File: config.mk
export PLATFORM = asap7
export DESIGN_NAME = vga_ctrl_sequencer
export DESIGN_NICKNAME = d
export VERILOG_FILES = /design/src/rtl/vga_ctrl_sequencer.sv
export SDC_FILE = /design/constraint.sdc
export NUM_CORES = 1
export LEC_CHECK = 0
export ABC_AREA = 0
export BUFFER_PORTS_ARGS = -buffer_cell BUFx2_ASAP7_75t_R
export CORE_ASPECT_RATIO = 1.1
export CORE_MARGIN = 1
export CORE_UTILIZATION = 55
export CORNER = WC
export DETAILED_ROUTE_END_ITERATION = 8
export GPL_TIMING_DRIVEN = 0
export PLACE_DENSITY = 0.74
export SLEW_MARGIN = 0
export SYNTH_ARGS = -nofsm -noshare
export SYNTH_HDL_FRONTEND = slang
export SYNTH_SLANG_ARGS = --single-unit
export TNS_END_PERCENT = 5
File: constraint.sdc
# times in ps, capacitances in fF
create_clock -name sysclk -period 770 [get_ports sysclk]
set_input_delay 38.5 -clock sysclk [delete_from_list [all_inputs] [get_ports sysclk]]
set_output_delay 38.5 -clock sysclk [all_outputs]
set_load 1 [all_outputs]
File: src/rtl/vga_ctrl_sequencer.sv
// Control plane ahead of the VGA datapath: debounces buttons/switches, edits pending
// mode/box/colour registers and commits them to the outputs only at a frame boundary.
module vga_ctrl_sequencer #(
    parameter int DEB_CYCLES = 500000,
    parameter int STEP       = 8,
    parameter int H_ACTIVE   = 640,
    parameter int V_ACTIVE   = 480,
    parameter int BOX        = 32
) (
    input  logic       sysclk,
    input  logic       reset,
    input  logic       func_switch,
    input  logic       East,
    input  logic       West,
    input  logic       North,
    input  logic       South,
    input  logic       SW0,
    input  logic       SW1,
    input  logic       SW2,
    input  logic       SW3,
    input  logic       frame_start,
    output logic [1:0] mode,
    output logic [9:0] box_x,
    output logic [9:0] box_y,
    output logic [2:0] colour,
    output logic       cfg_valid,
    output logic       o_dbg_dirty
);

    localparam int             NIN      = 9;
    localparam int             CW       = $clog2(DEB_CYCLES + 1);
    localparam logic [CW-1:0]  CNT_LAST = CW'(DEB_CYCLES - 1);
    localparam logic [10:0]    STEP_W   = 11'(STEP);
    localparam logic [10:0]    X_MAX    = 11'(H_ACTIVE - BOX);
    localparam logic [10:0]    Y_MAX    = 11'(V_ACTIVE - BOX);
    localparam logic [9:0]     X_RST    = 10'((H_ACTIVE - BOX) / 2);
    localparam logic [9:0]     Y_RST    = 10'((V_ACTIVE - BOX) / 2);

    typedef enum logic {CLEAN = 1'b0, DIRTY = 1'b1} state_t;

    // Bit map: 0 func, 1 East, 2 West, 3 North, 4 South, 5 SW0, 6 SW1, 7 SW2, 8 SW3.
    logic [NIN-1:0] w_raw;
    logic [NIN-1:0] r_sync1;
    logic [NIN-1:0] r_sync2;
    logic [NIN-1:0] r_deb;
    logic [CW-1:0]  r_cnt [NIN];
    logic [NIN-1:0] w_flip;
    logic [4:0]     r_press;
    logic           r_sw_evt;

    state_t         r_state;
    logic [1:0]     r_pend_mode;
    logic [9:0]     r_pend_x;
    logic [9:0]     r_pend_y;
    logic [2:0]     r_pend_col;

    logic [1:0]     w_mode_n;
    logic [9:0]     w_x_n;
    logic [9:0]     w_y_n;
    logic [2:0]     w_col_n;
    logic           w_box_en;
    logic           w_change;
    logic           w_commit;
    logic [10:0]    w_x_inc;
    logic [10:0]    w_x_dec;
    logic [10:0]    w_y_inc;
    logic [10:0]    w_y_dec;

    assign w_raw = {SW3, SW2, SW1, SW0, South, North, West, East, func_switch};

    always_comb begin
        w_flip = '0;
        for (int k = 0; k < NIN; k++) begin
            w_flip[k] = (r_sync2[k] != r_deb[k]) && (r_cnt[k] == CNT_LAST);
        end
    end

    always_ff @(posedge sysclk) begin
        if (reset) begin
            r_sync1  <= '0;
            r_sync2  <= '0;
            r_deb    <= '0;
            r_press  <= '0;
            r_sw_evt <= 1'b0;
            for (int k = 0; k < NIN; k++) begin
                r_cnt[k] <= '0;
            end
        end else begin
            r_sync1  <= w_raw;
            r_sync2  <= r_sync1;
            r_press  <= w_flip[4:0] & r_sync2[4:0];
            r_sw_evt <= |w_flip[7:5];
            for (int k = 0; k < NIN; k++) begin
                if (r_sync2[k] == r_deb[k]) begin
                    r_cnt[k] <= '0;
                end else if (w_flip[k]) begin
                    r_deb[k] <= r_sync2[k];
                    r_cnt[k] <= '0;
                end else begin
                    r_cnt[k] <= r_cnt[k] + CW'(1);
                end
            end
        end
    end

    assign w_x_inc = {1'b0, r_pend_x} + STEP_W;
    assign w_x_dec = {1'b0, r_pend_x} - STEP_W;
    assign w_y_inc = {1'b0, r_pend_y} + STEP_W;
    assign w_y_dec = {1'b0, r_pend_y} - STEP_W;
    assign w_box_en = (r_pend_mode == 2'd1);

    // Opposing presses in the same cycle cancel; moves clamp to the visible area.
    always_comb begin
        w_mode_n = r_pend_mode + {1'b0, r_press[0]};
        w_x_n    = r_pend_x;
        w_y_n    = r_pend_y;
        w_col_n  = r_sw_evt ? r_deb[7:5] : r_pend_col;
        if (w_box_en && r_press[1] && !r_press[2]) begin
            w_x_n = (w_x_inc > X_MAX) ? 10'(X_MAX) : w_x_inc[9:0];
        end else if (w_box_en && r_press[2] && !r_press[1]) begin
            w_x_n = ({1'b0, r_pend_x} >= STEP_W) ? w_x_dec[9:0] : 10'd0;
        end
        if (w_box_en && r_press[4] && !r_press[3]) begin
            w_y_n = (w_y_inc > Y_MAX) ? 10'(Y_MAX) : w_y_inc[9:0];
        end else if (w_box_en && r_press[3] && !r_press[4]) begin
            w_y_n = ({1'b0, r_pend_y} >= STEP_W) ? w_y_dec[9:0] : 10'd0;
        end
        w_change = (w_mode_n != r_pend_mode) || (w_x_n != r_pend_x) ||
                   (w_y_n != r_pend_y) || (w_col_n != r_pend_col);
    end

    assign w_commit    = (r_state == DIRTY) && frame_start && !r_deb[8];
    assign o_dbg_dirty = (r_state == DIRTY);

    // A commit copies the pre-update pending values; a change in the same cycle re-dirties.
    always_ff @(posedge sysclk) begin
        if (reset) begin
            r_state     <= CLEAN;
            r_pend_mode <= 2'd0;
            r_pend_x    <= X_RST;
            r_pend_y    <= Y_RST;
            r_pend_col  <= 3'b111;
            mode        <= 2'd0;
            box_x       <= X_RST;
            box_y       <= Y_RST;
            colour      <= 3'b111;
            cfg_valid   <= 1'b0;
        end else begin
            r_pend_mode <= w_mode_n;
            r_pend_x    <= w_x_n;
            r_pend_y    <= w_y_n;
            r_pend_col  <= w_col_n;
            cfg_valid   <= w_commit;
            if (w_commit) begin
                mode   <= r_pend_mode;
                box_x  <= r_pend_x;
                box_y  <= r_pend_y;
                colour <= r_pend_col;
            end
            case (r_state)
                CLEAN:   if (w_change) r_state <= DIRTY;
                DIRTY:   if (w_commit && !w_change) r_state <= CLEAN;
                default: r_state <= CLEAN;
            endcase
        end
    end

endmodule

Yosys cells after proc, flatten, opt, wreduce, memory -nomap -nowiden
Memory sizes are Yosys's and may differ from the RTL's.
Index checks and enable logic that the tools add are counted.
Storage, ports and cells
  register bits: 85
  latch bits: 0
  memory bits (writable): 171
  bits in read-only memories: 0
  bits of input ports: 12
  output and inout bits: 27
  logic and storage cells: 291
  memories: 1
Memory list
  r_cnt: depth 9, bits a word 19, read ports 9, clocked after Yosys merged registers in 0, write ports 9, line 46  | logic [CW-1:0] r_cnt [NIN];
Cells by class
  add/sub/neg operators: 14
  $mul: 0
  divide/modulo/power cells: 0
  order comparisons: 4
  equal/unequal tests: 32
  shifts and indexed selects: 0
  muxes and demuxes: 140
  bitwise logic cells: 38
  reduce and logical (&&, ||, !) cells: 39
Operator list (count)
  19-bit 2-to-1 mux: 27
  19-bit by 1-bit adder with 19-bit output, second input constant: 9
  19-bit == test, second input constant: 9
  1-bit 2-to-1 mux: 103
  10-bit 2-to-1 mux: 8
  1-bit bitwise OR: 27
  10-bit by 4-bit adder with 11-bit output, second input constant: 2
  10-bit by 4-bit greater-or-equal comparator with 1-bit output, second input constant: 2
  1-bit logical AND: 20
  10-bit != test: 2
  10-bit by 4-bit subtractor with 10-bit output, second input constant: 2
  2-bit AND reduction: 9
  11-bit by 10-bit greater-than comparator with 1-bit output, second input constant: 1
  11-bit by 9-bit greater-than comparator with 1-bit output, second input constant: 1
  1-bit inverter: 10
  1-bit == test: 9
  1-bit != test: 9
  1-bit zero test: 6
  5-bit bitwise AND: 1
  1-bit logical OR: 3
  3-bit 2-to-1 mux: 1
  3-bit != test: 1
  3-bit OR reduction: 1
  2-bit by 1-bit adder with 2-bit output: 1
  other kinds (3): 3

Longest topological paths before layout
  depth in word-level cells: 13
  gate-level depth with buffers: 9
  mapped depth without buffers: 7

Worst setup path after synthesis
Ideal clock, no wire load.
  path kind: register -> register
  start point: mem r_cnt[4][3] (netlist name)
  end point: mem r_cnt[4][18] (netlist name)
  library setup time: 27.6 ps
  data arrival time: 609.3 ps
  data required time: 742.4 ps
  slack: 133.1 ps
  cell stages (with the launch flop): 8
  buffers on the path: 0
  clock period less this slack: 636.9 ps
  path through: DFFHQNx1 OR5x2 OR5x2 OR5x2 OR4x2 OR3x1 XOR2x2 AND2x4
RTL lines (line)
  from (decl): 46

==> flow_summary.rst <==
.. list-table::
   :header-rows: 1

   * - Metric
     - Value
   * - Count of fill cells added during filler insertion
     - 1505
   * - Final ANT Viol Nets
     - 0
   * - Vias in the first global route
     - 10.0k
   * - FP Rows
     - 67
   * - Cell count after synthesis
     - 1243
   * - M2 track demand over resource in global routing
     - 0.197
   * - Share of Yosys cell area claimed by the top area cell type
     - 0.449
   * - Most numerous cell on the critical path
     - OR5x2_ASAP7_75t_R
   * - Setup repair after global routing missed its margin
     - false
   * - Actual slew at the worst max-slew pin
     - 130 ps
   * - Count of synthesis-stage warnings from yosys
     - 1
   * - Register cell area after layout
     - 74.6 um2
   * - Worst R2R Setup Slack
     - 110 ps
   * - Largest net degree at the start of global routing
     - 15
   * - Netlist cell types
     - 35
   * - Detailed-router iteration count before antenna repair
     - 4
   * - Type of element capturing the critical path
     - flop
   * - Crit path launch
     - r_cnt[4][3]
   * - Routed via count
     - 10.6k
   * - Cell at the slowest stage of the critical path
     - OR5x2_ASAP7_75t_R
   * - Start-to-end type of the worst setup path
     - reg2reg
   * - CP cell instances
     - OR5x2 > OR5x2 > OR5x2 > OR4x2 > OR3x1 > XOR2x2 > AND2x4
   * - Mean area per synthesized cell
     - 0.134 um2
   * - Class of the most critical hold timing path
     - in2reg
   * - Initial cell density of the core
     - 0.556
   * - Die Width
     - 18.6 um
   * - Clock transition at the registers of the reported paths
     - 24 ps
   * - Busiest metal layer after global routing
     - M2
   * - Global-route wire length before repair
     - 4.38 mm
   * - Share of synthesized cell area in and, or, nand and nor gates
     - 0.339
   * - Most frequently used flop master after synthesis
     - DFFHQNx1_ASAP7_75t_R
   * - Worst slew margin relative to its limit
     - 0.592
   * - Async SR Flop Fraction
     - 0
   * - Violation count after the first detailed-route iteration
     - 309
   * - Fmax
     - 1510 MHz
   * - Fraction of the yosys area taken by sequential cells
     - 0.449
   * - DRC
     - 0
   * - Max-slew violation count
     - 0
   * - Half-perimeter wire length after placement
     - 1.82 mm
   * - Leakage
     - 2430 nW
   * - Crit start category
     - flop
   * - Adder-cell share of the synthesized area
     - 0
   * - Clock buffer count from CTS
     - 30
   * - GPL Wtd Cong
     - 0.593
   * - Final-stage net count
     - 1363
   * - Endpoint of the lowest-slack register-to-register path
     - r_cnt[4][18]
   * - Average wire length per cell after detail routing
     - 1.72 um
   * - Drt total wl
     - 2.59 mm
   * - Final setup skew
     - 13.5 ps
   * - Commonest non-fill, non-tap cell in the layout
     - DFFHQNx1_ASAP7_75t_R
   * - Fraction of the cycle the final worst path needs
     - 0.858
   * - CTS sink cnt
     - 256
   * - Number of endpoints with negative hold slack in the final report
     - 0
   * - Endpoint arrival time on the critical path
     - 784 ps
   * - Overall Global Routing Usage
     - 0.0834
   * - Final global-route overflow total
     - 0
   * - Number of max-cap violations
     - 0
   * - Xor/xnor cell area share of the yosys netlist
     - 0.0540
   * - Synth area leaders
     - DFFHQNx1_ASAP7_75t_R (45%), NAND2x1_ASAP7_75t_R (8.1%), AND3x1_ASAP7_75t_R (7.6%)
   * - M4 usage
     - 0.0168
   * - Max rail drop VDD
     - 2.57 mV
   * - Critical Path End
     - r_cnt[4][18]
   * - Cell taking the most area after synthesis
     - DFFHQNx1_ASAP7_75t_R
   * - Post-synthesis compound-gate area fraction
     - 0.101
   * - Number of register bits inferred by synthesis
     - 256
   * - CTS tree
     - done
   * - Worst EP required
     - 894 ps
   * - Largest buffer count on any clock path
     - 3
   * - Highest-count cells in the layout ignoring fill and taps
     - DFFHQNx1_ASAP7_75t_R (256), BUFx2_ASAP7_75t_R (158), NAND2x1_ASAP7_75t_R (153)
   * - Post-layout minimum cycle time
     - 660 ps
   * - Reg2reg start
     - r_cnt[4][3]
   * - Area of combinational cells with multiple inputs
     - 82.1 um2
   * - Post-CTS Setup Inserts
     - 0
   * - Cell Area, Synth
     - 166 um2
   * - Run status
     - completed
   * - Growth of design area from synthesis to finish
     - 10.4%
   * - Clock H-tree levels
     - 1
   * - Logic depth of the worst register-to-register path
     - 7
   * - Number of setup violations in the final report
     - 0
   * - CP max FO
     - 6
   * - I/O pin count
     - 39
   * - Pwr dens
     - 3140 nW/um2
   * - Chip Height
     - 20.2 um
   * - Number of diodes
     - 0
   * - Final core utilization
     - 0.614
   * - Ratio of cells with drive above 1 in the final layout
     - 0.311
   * - Quantity of I/O buffers inserted on ports
     - 38
   * - Maximum cell stage delay along the critical path
     - 108 ps
   * - Root Buffer
     - BUFx4_ASAP7_75t_R
   * - Mapped Nets
     - 1255
   * - Per-cell via count in the routed design
     - 7.04
   * - M3 capacity usage during global routing
     - 0.176
   * - Main combinational cell family by area after synthesis
     - simple AND/OR/NAND/NOR gates
   * - Core area
     - 299 um2
   * - Die Footprint
     - 376 um2
   * - Accumulated negative setup slack
     - 0 ps
   * - Clock latency on the worst-skew pair
     - 148 ps
## Yosys cell counts, drive strengths merged (5+ instances only)
cell	count
AND2	63
AND3	144
AND4	45
AND5	5
AO21	34
AO32	5
AOI21	6
BUF	71
DFFHQN	256
INV	98
NAND2	153
NOR2	43
NOR3	6
OA21	11
OA211	38
OAI21	37
OR2	48
OR3	58
OR4	23
OR5	26
XNOR2	23
XOR2	33
## where the power goes
part | switching (mW) | total (mW) | internal, mW
clock | 0.104 | 0.250 | 0.146
sequential | 0.00134 | 0.313 | 0.311
combinational | 0.00627 | 0.0135 | 0.00561
total | 0.112 | 0.577 | 0.463
## cell type report
type / instances / area share
buffer: 71 / 0.0282
clock buffer: 55 / 0.0429
inverter: 98 / 0.0234
multi-input combinational: 818 / 0.447
sequential: 256 / 0.407
tap: 134 / 0.0213
timing repair buffer: 76 / 0.0302
## stage by stage
| stage | hold WS, ps | cell area, um2 | power, mW | cells | setup slack, ps |
|---|---|---|---|---|---|
| 3_5_place_dp | 72.3 | 173 | 0.335 | 1415 | 113 |
| 2_1_floorplan | 48.1 | 166 | 0.332 | 1243 | 133 |
| 4_1_cts | 4.94 | 184 | 0.581 | 1508 | 109 |
| 3_3_place_gp | 72.0 | 173 | 0.335 | 1415 | 116 |
| 5_1_grt | 5.79 | 184 | 0.592 | 1508 | 92.1 |
| 6_report | 11.3 | 184 | 0.577 | 1508 | 110 |
## sequential cells by signal, indices dropped and copies added, names as in the netlist
signal       count
r_sync2          9
r_pend_col       3
box_x           10
o_dbg_dirty      1
r_press          5
r_pend_y        10
r_cnt          171
r_pend_x        10
box_y           10
colour           3
r_pend_mode      2
r_sync1          9
cfg_valid        1
r_sw_evt         1
mode             2
r_deb            9
## cells by family after synthesis
kind of cell	after synthesis
AO/OA/AOI/OAI	147
XOR/XNOR	56
buffers and inverters	169
flip-flops	256
AND/OR/NAND/NOR	615
## worst max-delay path, delay by kind of cell (launching register included)
family / cells / cell delay, ps
AND/OR/NAND/NOR: 6 / 487
flip-flops: 1 / 95
XOR/XNOR: 1 / 55
## how the worst min path moves through the flow
stage                start  cells past startpoint           end  slack, ps
6_report             reset                      5  r_cnt[6][10]         11
2_1_floorplan  func_switch                      1    r_sync1[0]         48
3_3_place_gp    r_sync1[1]                      1    r_sync2[1]         72
4_1_cts              reset                      5  r_cnt[6][10]          5
3_5_place_dp    r_sync1[0]                      1    r_sync2[0]         72
5_1_grt              reset                      5   r_cnt[6][2]          6
## metal layers
layer / vias up / wire length (um) / share of wire
M1: 4451 / - / -
M2: 5696 / 1070 / 0.41
M3: 397 / 1290 / 0.50
M4: 66 / 173 / 0.067
M5: 0 / 52 / 0.020
M6: 0 / 0 / 0
M7: - / 0 / 0
## what timing repair did
item | CTS | global route
resized for setup | 0 | 0
hold buffers | 38 | 0
hold endpoints to repair | 26 | 0
(Power assumes the default switching activity.)
